$ cat src/rtl/fetch_queue.sv
// Instruction fetch queue: a first-word fall-through FIFO of {PC, instruction} pairs
// between fetch and decode, with a flush for branch redirects.
module fetch_queue #(
  parameter int unsigned AW    = 32,
  parameter int unsigned DW    = 32,
  parameter int unsigned DEPTH = 4
) (
  input  logic                     CLK,
  input  logic                     RST_N,
  input  logic                     IN_VALID,
  output logic                     IN_READY,
  input  logic [AW-1:0]            IN_PC,
  input  logic [DW-1:0]            IN_INSTR,
  output logic                     OUT_VALID,
  input  logic                     OUT_READY,
  output logic [AW-1:0]            OUT_PC,
  output logic [DW-1:0]            OUT_INSTR,
  input  logic                     FLUSH,
  output logic [$clog2(DEPTH):0]   COUNT,
  output logic                     FULL,
  output logic                     EMPTY
);

  localparam int unsigned PW = $clog2(DEPTH);
  localparam logic [PW:0] DepthCnt = (PW + 1)'(DEPTH);

  logic [AW-1:0] pc_mem_q    [DEPTH];
  logic [DW-1:0] instr_mem_q [DEPTH];

  logic [PW-1:0] wr_ptr_q, wr_ptr_d;
  logic [PW-1:0] rd_ptr_q, rd_ptr_d;
  logic [PW:0]   count_q,  count_d;

  logic push, pop;

  // Handshake status comes only from registered occupancy, never from the other side's inputs.
  assign FULL      = (count_q == DepthCnt);
  assign EMPTY     = (count_q == '0);
  assign IN_READY  = ~FULL;
  assign OUT_VALID = ~EMPTY;
  assign COUNT     = count_q;
  assign OUT_PC    = pc_mem_q[rd_ptr_q];
  assign OUT_INSTR = instr_mem_q[rd_ptr_q];

  assign push = IN_VALID & IN_READY;
  assign pop  = OUT_VALID & OUT_READY;

  always_comb begin
    wr_ptr_d = wr_ptr_q;
    rd_ptr_d = rd_ptr_q;
    count_d  = count_q;
    if (FLUSH) begin
      wr_ptr_d = '0;
      rd_ptr_d = '0;
      count_d  = '0;
    end else begin
      // Pointers are exactly PW bits wide, so increments wrap modulo DEPTH.
      if (push) wr_ptr_d = wr_ptr_q + 1'b1;
      if (pop)  rd_ptr_d = rd_ptr_q + 1'b1;
      case ({push, pop})
        2'b10:   count_d = count_q + 1'b1;
        2'b01:   count_d = count_q - 1'b1;
        default: count_d = count_q;
      endcase
    end
  end

  always_ff @(posedge CLK or negedge RST_N) begin
    if (!RST_N) begin
      wr_ptr_q <= '0;
      rd_ptr_q <= '0;
      count_q  <= '0;
    end else begin
      wr_ptr_q <= wr_ptr_d;
      rd_ptr_q <= rd_ptr_d;
      count_q  <= count_d;
    end
  end

  // Storage is cleared on reset so the head outputs read zero until the first push.
  always_ff @(posedge CLK or negedge RST_N) begin
    if (!RST_N) begin
      for (int unsigned i = 0; i < DEPTH; i++) begin
        pc_mem_q[i]    <= '0;
        instr_mem_q[i] <= '0;
      end
    end else if (push && !FLUSH) begin
      pc_mem_q[wr_ptr_q]    <= IN_PC;
      instr_mem_q[wr_ptr_q] <= IN_INSTR;
    end
  end

endmodule
$ cat config.mk
export PLATFORM = asap7
export DESIGN_NAME = fetch_queue
export DESIGN_NICKNAME = d
export VERILOG_FILES = /design/src/rtl/fetch_queue.sv
export SDC_FILE = /design/constraint.sdc
export NUM_CORES = 1
export LEC_CHECK = 0
export ABC_CLOCK_PERIOD_IN_PS = 220
export BUFFER_PORTS_ARGS = -buffer_cell BUFx4_ASAP7_75t_R
export CAP_MARGIN = 10
export CORE_MARGIN = 0.5
export CORE_UTILIZATION = 40
export CORNER = BC
export CTS_CLUSTER_SIZE = 10
export DETAILED_ROUTE_END_ITERATION = 12
export PLACE_DENSITY_LB_ADDON = 0.12
export SKIP_LAST_GASP = 1
export SYNTH_ARGS = -nofsm -noshare
export SYNTH_HDL_FRONTEND = slang
export SYNTH_SLANG_ARGS = --single-unit
$ cat constraint.sdc
# times in ps, capacitances in fF
create_clock -name CLK -period 220 [get_ports CLK]
set_input_delay 44 -clock CLK [delete_from_list [all_inputs] [get_ports CLK]]
set_output_delay 44 -clock CLK [all_outputs]
set_load 0.5 [all_outputs]
=== Word-level counts from Yosys, hierarchy flattened ===
Index checks and enable logic that the tools add are counted.

* Register bits after elaboration: 263
* Input port bits: 69
* Output and inout bits: 71
* Word-level logic and storage cells: 50

* Add/sub/neg operators: 4
* $lt $le $gt $ge: 3
* Equality and inequality tests: 3
* Multiplexer cells: 16
* Bitwise logic cells: 6
* Reductions and logical operators: 7

{| class="wikitable"
|+ Operators by type and width
! operator !! count
|-
| 128-bit bitwise mux || 2
|-
| 32-bit two-way mux || 5
|-
| 32-bit binary-select mux with 2-bit select || 2
|-
| 32-bit demux with 2-bit select || 1
|-
| 2-bit two-way mux || 4
|-
| 3-bit >= comparator, second input constant || 2
|-
| 2-bit NOT with 3-bit output || 2
|-
| 3-bit one-hot mux with 2 select lines || 1
|-
| 2-bit by 1-bit adder with 2-bit output, second input constant || 2
|-
| 2-bit nonzero test || 2
|-
| 3-bit by 1-bit adder with 3-bit output, second input constant || 1
|-
| 3-bit equality test, second input constant || 1
|-
| 3-bit zero test || 1
|-
| 3-bit by 1-bit less-than comparator with 1-bit output, second input constant || 1
|-
| 3-bit two-way mux || 1
|-
| 3-bit nonzero test || 1
|-
| 3-bit by 1-bit subtractor with 3-bit output, second input constant || 1
|-
| 1-bit bitwise AND || 2
|-
| 2-bit by 1-bit equality test with 1-bit output, second input constant || 1
|-
| 2-bit equality test, second input constant || 1
|-
| 1-bit logical AND || 2
|-
| 1-bit NOT || 2
|-
| 1-bit zero test || 1
|}

=== Longest topological paths before layout ===
Gate-level depths: netlist of run 1.

* Word-level depth: 6
* Depth in mapped cells: 8

=== Worst setup path before layout of run 1 ===
OpenSTA, ideal clock, no wires.

* Kind: flip-flop to output port
* Start point: register rd_ptr_q[0]
* End point: output OUT_INSTR[13]
* Arrival time: 153.3 ps
* Required time: 176.0 ps
* Path slack: 22.7 ps
* Stages on the path, launching flop included: 7
* Path buffers: 3
* Cell sequence: DFFASRHQNx1 > BUFx2 > BUFx2 > BUFx2 > NAND2x1 > OA211x2 > AO21x1

* Longest elaborated chain between the ends: 4

{| class="wikitable"
|+ RTL lines
! what !! RTL line !! text
|-
| start, declared || 31 || <nowiki>logic [PW-1:0] rd_ptr_q, rd_ptr_d;</nowiki>
|-
| start signal, assigned || 75 || <nowiki>rd_ptr_q <= rd_ptr_d;</nowiki>
|-
| 2-bit NOT with 3-bit output (not written as such) || 43 || <nowiki>assign OUT_INSTR = instr_mem_q[rd_ptr_q];</nowiki>
|-
| 32-bit binary-select mux with 2-bit select || 43 ||
|-
| 32-bit two-way mux (not written as such) (2 in a row) || 43 ||
|-
| end, declared || 17 || <nowiki>output logic [DW-1:0] OUT_INSTR,</nowiki>
|}

Every way passes these cells. The select of a mux whose other input is x is not followed.

=== Worst setup path after layout of run 1 ===
* Start point: register rd_ptr_q[0]
* End point: output OUT_INSTR[30]

Same word-level chain as after synthesis.

==> results of run 1 <==
==> worst max-delay path, cell delays in order (launching register included) <==
cell and delay [ps]:
DFFASRHQNx1 50, BUFx3 23, BUFx12f 16, BUFx4f 20, OA211x2 25, AO21x1 18, BUFx4 19
==> worst paths after layout <==
| kind | end | slack [ps] | depth (start not counted) |
|---|---|---|---|
| max | OUT_INSTR[30] | -74 | 6 |
| max reg2reg | pc_mem_q[65] | -0.7 | 8 |
| min reg2reg | pc_mem_q[66] | 48 | 2 |
| max in group asynchronous | pc_mem_q[36] | 142 | 4 |
| min in group asynchronous | instr_mem_q[111] | 5 | 3 |
| min | instr_mem_q[96] | 2 | 3 |
==> report_power, final <==
part           switching (W)  internal, W
registers           0.000338      0.00246
clock network       0.000729      0.00124
logic                0.00100      0.00150
total                0.00207      0.00520
==> synthesized netlist by cell type (all sizes together) <==
cell type,n
AND2,3
AND3,72
AO21,194
AO31,1
AO32,1
AOI21,66
AOI211,1
BUF,129
DFFASRHQN,263
INV,202
NAND2,130
NOR2,2
OA21,192
OA211,64
OA31,1
OAI21,3
OR2,1
OR3,134
TIEHI,1
XNOR2,2
XOR2,1
==> flip-flops by register name, indices dropped and copies added, names as in the netlist <==
register / cells
instr_mem_q: 128
wr_ptr_q: 2
pc_mem_q: 128
rd_ptr_q: 2
COUNT: 3
==> metal layers <==
layer  vias to the layer above  part of all wire (%)  track usage (%)
M1                        5604                     -                -
M2                        9057                    39            26.31
M3                         931                    50            23.13
M4                         132                   8.9            2.158
M5                           0                   2.0            1.596
M6                           0                     0                0
M7                           -                     0                0
==> cells by family (layout without fill, tap and decap cells) <==
kind of cell | count (synthesis) | after routing | share of synthesized area [%]
compound gates | 523 | 523 | 26.30
xor+xnor | 3 | 3 | 0.2345
buf+inv | 331 | 576 | 10.22
simple gates | 342 | 342 | 14.64
flops | 263 | 263 | 48.58
other cells | 1 | 263 | 0.02131
==> cell type report <==
| class | instances | area share (%) |
|---|---|---|
| clock buffer | 31 | 3.697 |
| clock inverter | 1 | 0.03969 |
| tie | 263 | 4.474 |
| tap | 166 | 1.882 |
| sequential | 263 | 38.77 |
| timing repair buffer | 342 | 14.42 |
| inverter | 202 | 3.510 |
| multi-input combinational | 868 | 33.21 |
==> per-stage QoR <==
step / std cells / cell area (sq um) / setup slack [ps] / total power, W
2_1_floorplan: 1725 / 216.7 / 22.70 / 0.004664
3_3_place_gp: 1972 / 233.5 / 5.995 / 0.005187
3_5_place_dp: 1972 / 233.5 / 6.011 / 0.005201
4_1_cts: 2110 / 252.3 / -72.26 / 0.007234
5_1_grt: 2136 / 257.1 / -78.29 / 0.007501
6_report: 2136 / 257.1 / -74.09 / 0.007274
==> repair_timing <==
action / CTS / global route
gates cloned: 0 / 13
setup endpoints to repair: 68 / 75
hold endpoints to repair: 180 / 0
gates resized for setup: 23 / 60
pin swaps: 2 / 21
setup buffers: 14 / 13
hold buffers: 92 / 0
==> run metrics, run 1 <==
multi-input logic area 85.40 sq um; Cell Area, Synth roughly 210 sq um; Yosys Warn Count 1; Worst-Margin Slew 108.2 ps; DR WL M3 2626 um; sequential area share after synthesis about 49%; Max transition margin 66.18%; Hold Crit Class primary input to flop; Clock Latency Late Sink approximately 75 ps; Netlist cell types 30; vias per cell 7.361; fmax 3400 MHz; synthesized instance count 1463; DIE AREA 559.3 sq um; via count of the first global-routing pass about 14k; first-pass GRT wire length 7787 um; filler cell count 2699; maxcap violations 0; pin count of the biggest net entering global routing 80; Clock Tree Buf Depth 3; via count 15.72k; post-synthesis register bit count about 260; CTS tree built; Final Max Slew Viols 0; Routed WL per cell 2.436 um; cell at the root of the clock tree BUFx8; # setup viols final 68; final wirelength about 5200 um; DRC viols 0; PD cells 28290 nW/um^2; Required @ worst endpoint between 150 and 200 ps; Detailed Place HPWL approximately 3000 um; leading area contributor after synthesis DFFASRHQNx1; critical path arrival 250 ps; wire length on M2 about 2000 um; worst setup path start rd_ptr_q[0]; Fin Hold WS 1.868 ps; VDD IR max about 0.0083 V; top cells by area, synth DFFASRHQNx1, OA21x2, OR3x1; drt first pass iters 4; post-route ant nets 0; Initial Utilization about two fifths; fraction of layout cells with a size suffix above 1 37.66%; Port Buffer Count 139; Period minus WS final roughly 290 ps; grt total ovfl 0; top cell type's share of synthesized area 48.58%; clock sinks 263; I/O pins 140; Die H 23.65 um; total track usage 10.91%; M4 wire length 463 um; total CTS buffers 30; register area roughly 100 sq um; CTS clock-pin slew for the worst setup and hold paths 9 ps; RSZ-0062 raised after global routing yes; final net count 2039; CP Capture Type output pin; final clock skew 8.040 ps; P&R area growth vs syn 25.31%; Fin Setup TNS -4382 ps; Core ar. 505.8 sq um; # diodes 0; Final Hold Vio Count 0; Avg Cell Area, Syn 0.1403 sq um; final worst setup slack -74.09 ps; H-tree levels 1; type of origin of the critical path flop; Rows just over 80; RD Place Congestion 0.5397; r2r startpoint COUNT[0]; leakage 133.9 nW; Die W 23.65 um; final period utilization 133.7%; post-layout util 50.84%; initial DRC count 310; Critical Path Fanout Max 12; status finished with violations; critical path type flop to output pin; failing checks negative setup slack; commonest non-fill, non-tap cells in the layout DFFASRHQNx1, TIEHIx1, INVx1; hold_sp IN_INSTR[0]
No activity file was read; power rests on OpenSTA's default activity.
==> inputs of run 2 (changes only) <==
Settings changed: ABC_AREA set to 0, RECOVER_POWER set to 25.
==> run metrics, run 2 (synthesis results as in run 1) <==
status finished with violations; DRC viols 0 (unchanged); # setup viols final 68 (unchanged); slowest stage delay, CP 50 ps (about the same); worst-path cell chain BUFx3 -> BUFx12f -> BUFx4f -> OA211x2 -> AO21x1 -> BUFx4; Rows 83 (unchanged); leakage 133.6 nW (-0.22%); Placed Area 233.5 sq um (unchanged); Critical Path Fanout Max 12 (unchanged); final period utilization 133.5% (-0.19 points); VDD IR max 0.008263 V (about the same); total power 0.007272 W (about the same); critical path arrival 250 ps (about the same); CTS clock-pin slew for the worst setup and hold paths 9 ps (about the same); P&R area growth vs syn 25.20% (about the same); clock sinks 263 (unchanged); Max transition margin 48.17% (-18 points); failing checks negative setup slack; RSZ-0062 raised after global routing yes; Clock Tree Buf Depth 3 (unchanged); drt first pass iters 4 (unchanged); fraction of layout cells with a size suffix above 1 37.66% (unchanged); grt total ovfl 0 (unchanged); Detailed Place HPWL 3087 um (unchanged); vias per cell 7.356 (about the same); wire length on M2 2014 um (+0.25%); Port Buffer Count 139 (unchanged); M4 wire length 458 um (-1.1%); total CTS buffers 30 (unchanged); DR WL M3 2625 um (about the same); CTS tree built; Final Max Slew Viols 0 (unchanged); Required @ worst endpoint 176 ps (about the same); Place WS 6.011 ps (unchanged); final clock skew 8.132 ps (+0.09129 ps); worst path buffer plus inverter count 4 (unchanged); first-pass GRT wire length 7787 um (unchanged); Initial Utilization 40.57% (unchanged); Die H 23.65 um (unchanged); slowest CP cell DFFASRHQNx1; H-tree levels 1 (unchanged); combinational power share 34.4% (about the same); maxcap violations 0 (unchanged); Final Hold Vio Count 0 (unchanged); RD Place Congestion 0.5397 (unchanged); cell at the root of the clock tree BUFx8; pin count of the biggest net entering global routing 80 (unchanged); PD cells 28310 nW/um^2 (about the same); total track usage 10.91% (unchanged); sw power 0.002070 W (about the same); fin area 256.9 sq um (about the same); DIE AREA 559.3 sq um (unchanged); type of origin of the critical path flop; via count 15.71k (-0.070%); # diodes 0 (unchanged); Die W 23.65 um (unchanged); post-route ant nets 0 (unchanged); I/O pins 140 (unchanged); Fin Setup TNS -4395 ps (-12.54 ps); Cell Int Power 0.005203 W (about the same); delay-heaviest family, CP buffers and inverters; fmax 3405 MHz (+0.14%); commonest non-fill, non-tap cells in the layout DFFASRHQNx1, TIEHIx1, INVx1; filler cell count 2702 (+0.11%); initial DRC count 301 (-2.9%); Core ar. 505.8 sq um (unchanged); Net Sw Frac 28.46% (about the same); Clock Latency Late Sink 75 ps (about the same); Fin Hold WS 1.875 ps (+0.007330 ps); final wirelength 5203 um (about the same); Routed WL per cell 2.436 um (about the same); CP Capture Type output pin; Period minus WS final 293.7 ps (-0.4212 ps); final worst setup slack -73.67 ps (+0.4212 ps); final net count 2039 (unchanged); Hold Crit Class primary input to flop; Worst-Margin Slew 165.9 ps (+57.64 ps); critical path type flop to output pin; Clock power frac 27.0% (about the same); sequential fraction of design power 38.5% (about the same); via count of the first global-routing pass 14.25k (unchanged)
[run 2: changes by cell type in the layout (fill, tap and decap cells not counted)]
cell,before,now
BUFx5,1,0
BUFx2,92,101
BUFx6f,44,43
BUFx3,44,37
[run 2: power groups by stage]
stage	Clock, W	Combinational [W]	Sequential, W
after floorplan	0	0.00188	0.00279
after CTS	0.00199	0.00245	0.00280
after detailed placement	0	0.00237	0.00283
after global routing	0.00205	0.00262	0.00283
after global placement	0	0.00236	0.00282
final	0.00197	0.00250	0.00280
[run 2: per-layer routing]
| layer | global-route usage (%) | share of wire [%] | up-vias |
|---|---|---|---|
| M1 | - | - | 5604 |
| M2 | 26.31 | 39 | 9060 |
| M3 | 23.13 | 50 | 915 |
| M4 | 2.158 | 8.8 | 134 |
| M5 | 1.596 | 2.0 | 0 |
| M6 | 0 | 0 | 0 |
| M7 | 0 | 0 | - |
[run 2: cell type report]
cell class / count / area [sq um] / area share, %
inverter: 202 / 9.025 / 3.513
clock buffer: 31 / 9.506 / 3.700
multi-input combinational: 868 / 85.40 / 33.24
tie: 263 / 11.50 / 4.477
timing repair buffer: 342 / 36.86 / 14.35
clock inverter: 1 / 0.1021 / 0.03972
sequential: 263 / 99.70 / 38.80
tap: 166 / 4.841 / 1.884
[run 2: final timing paths]
kind / slack (ps) / end / cells after the start / start
worst max-delay path: -74 / OUT_INSTR[30] / 6 / rd_ptr_q[0]
worst min-delay path: 2 / instr_mem_q[96] / 3 / IN_INSTR[0]
worst max register to register: -0.7 / pc_mem_q[65] / 8 / COUNT[0]
worst min register to register: 48 / pc_mem_q[66] / 2 / pc_mem_q[66]
max in group asynchronous: 114 / pc_mem_q[36] / 4 / RST_N
min in group asynchronous: 22 / instr_mem_q[111] / 3 / RST_N
[run 2: tightest hold or removal path: stages]
cell	delay [ps]
BUFx2	10
BUFx4	18
AO21x1	15
[run 2: stage by stage]
step | instances | util, %
after detailed placement | 1972 | 46.17
after global placement | 1972 | 46.17
after CTS | 2110 | 49.87
final | 2136 | 50.79
after global routing | 2136 | 50.79
after floorplan | 1725 | -
[run 2: what timing repair did]
item                       4_1_cts  5_1_grt
setup endpoints to repair       68       75
hold endpoints to repair       180        0
hold buffers                    92        0
setup buffers                   14       13
cloned                           0       13
pin swaps                        2       21
resized for setup               23       60
==> inputs of run 3 (changes only) <==
Settings changed: ABC_CLOCK_PERIOD_IN_PS 220 to 360.
Clock period 220 ps to 360 ps, I/O delays scaled along.
==> run metrics, run 3 (synthesis results as in run 1) <==
status finished with violations; failing checks negative setup slack; critical path type flop to output pin; final worst setup slack -4.050 ps (+69.62 ps); Clock Tree Buf Depth 3 (unchanged); commonest non-fill, non-tap cells in the layout DFFASRHQNx1, TIEHIx1, INVx1; via count 14.82k (-5.7%); # diodes 0 (unchanged); I/O pins 140 (unchanged); # setup viols final 7 (-90%); Die H 23.65 um (unchanged); RD Place Congestion 0.5301 (-1.8%); Period minus WS final 364.1 ps; leakage 111.6 nW (-16%); total power 0.004339 W (-40%); Final Hold Vio Count 0 (unchanged); final wirelength 4882 um (-6.2%); VDD IR max 0.005945 V (-28%); DR WL M3 2409 um (-8.2%); PD cells 18290 nW/um^2 (-35%); via count of the first global-routing pass 13.31k (-6.6%); Final Max Slew Viols 0 (unchanged); total CTS buffers 30 (unchanged); Reg2Reg Depth 5 (-3); final net count 1865 (-8.5%); Critical Path Fanout Max 154 (+142); post-route ant nets 0 (unchanged); drt first pass iters 4 (unchanged); Core ar. 505.8 sq um (unchanged); Rows 83 (unchanged); post-layout util 46.89% (-3.9 points); post_cts resized 0 (-100%); CTS tree built; final period utilization 101.1%; Initial Utilization 40.57% (unchanged); cell at the root of the clock tree BUFx8; fraction of layout cells with a size suffix above 1 30.96% (-6.7 points); CTS clock-pin slew for the worst setup and hold paths 9 ps (about the same); r2r startpoint COUNT[1]; total track usage 10.44% (-0.47 points); CTS Hold Bufs 0 (-100%); initial DRC count 327 (+8.6%); clock sinks 263 (unchanged); wire length on M2 1940 um (-3.7%); vias per cell 7.553 (+2.7%); hold_sp FLUSH; H-tree levels 1 (unchanged); grt total ovfl 0 (unchanged); Hold Crit Class primary input to flop; Min-Delay Path Depth 2 (-1); Worst-Margin Slew 228.7 ps (+62.81 ps); Clock Latency Late Sink 74 ps (about the same); Routed WL per cell 2.488 um (+2.2%); CP Capture Type output pin; DRC viols 0 (unchanged); Max transition margin 28.54% (-20 points); Port Buffer Count 139 (unchanged); M4 wire length 418 um (-8.7%); first-pass GRT wire length 7460 um (-4.2%); type of origin of the critical path flop; Required @ worst endpoint 288 ps (+112 ps); slowest stage delay, CP 58 ps (+8 ps); Detailed Place HPWL 2749 um (-11%); maxcap violations 0 (unchanged); Place WS 73.58 ps (+67.57 ps); Fin Hold WS 14.70 ps (+12.83 ps); RSZ-0062 raised after global routing yes; Die W 23.65 um (unchanged); pin count of the biggest net entering global routing 155 (+94%); fmax about 2700 MHz; critical path arrival 292 ps (+42 ps); slowest CP cell DFFASRHQNx1; worst-path cell chain BUFx24 -> OA211x2 -> AO21x1 -> BUFx4; DIE AREA 559.3 sq um (unchanged); worst setup path start rd_ptr_q[0]; P&R area growth vs syn 15.59%; final clock skew 7.391 ps (-0.7409 ps); Fin Setup TNS -11.41 ps (+4383 ps)
## run 3: worst max-delay path: cells and delay by family, from the launching register on
family | cells | cell delay (ps)
AO/OA/AOI/OAI | 2 | 64
flip-flops | 1 | 58
buffers and inverters | 2 | 56
## run 3: repair_timing
action                                 CTS  global route
setup endpoints to repair                0            57
endpoints found under the hold margin    0             0
setup buffers                            0             1
## run 3: routing by layer
layer  vias to the layer above  part of all wire (%)  GRT usage, %
M5                           0                   2.3         1.733
M1                        5256                     -             -
M3                         848                    49         21.51
M6                           0                     0             0
M2                        8585                    40         25.88
M4                         130                   8.6         1.901
M7                           -                     0             0
## run 3: path summary, 6_finish.rpt
| check | endpoint | slack (ps) |
|---|---|---|
| max | OUT_INSTR[25] | -4 |
| min | COUNT[0] | 15 |
| max reg2reg | instr_mem_q[72] | 85 |
| min reg2reg | instr_mem_q[76] | 48 |
| max in group asynchronous | pc_mem_q[47] | 145 |
| min in group asynchronous | instr_mem_q[118] | 33 |
## run 3: per-stage QoR
stage | cell area (sq um) | std cells
after floorplan | 216.7 | 1725
after global placement | 227.5 | 1928
after detailed placement | 227.5 | 1928
after CTS | 237.1 | 1960
after global routing | 237.2 | 1962
final | 237.2 | 1962
## run 3: report_power, final
| part | switching, W | internal (W) |
|---|---|---|
| registers | 0.000201 | 0.00151 |
| logic | 0.000578 | 0.000848 |
| clock network | 0.000450 | 0.000754 |
## run 3: cell type report
| cell class | instances | area, sq um |
|---|---|---|
| fillers | 2719 | 268.6 |
| flip-flops and latches | 263 | 99.70 |
| multi-input cells | 868 | 84.67 |
| repair buffers | 168 | 17.90 |
| tie cells | 263 | 11.50 |
| clock buffers | 31 | 9.506 |
| inverters | 202 | 8.981 |
| well taps | 166 | 4.841 |
| clock inverters | 1 | 0.1021 |
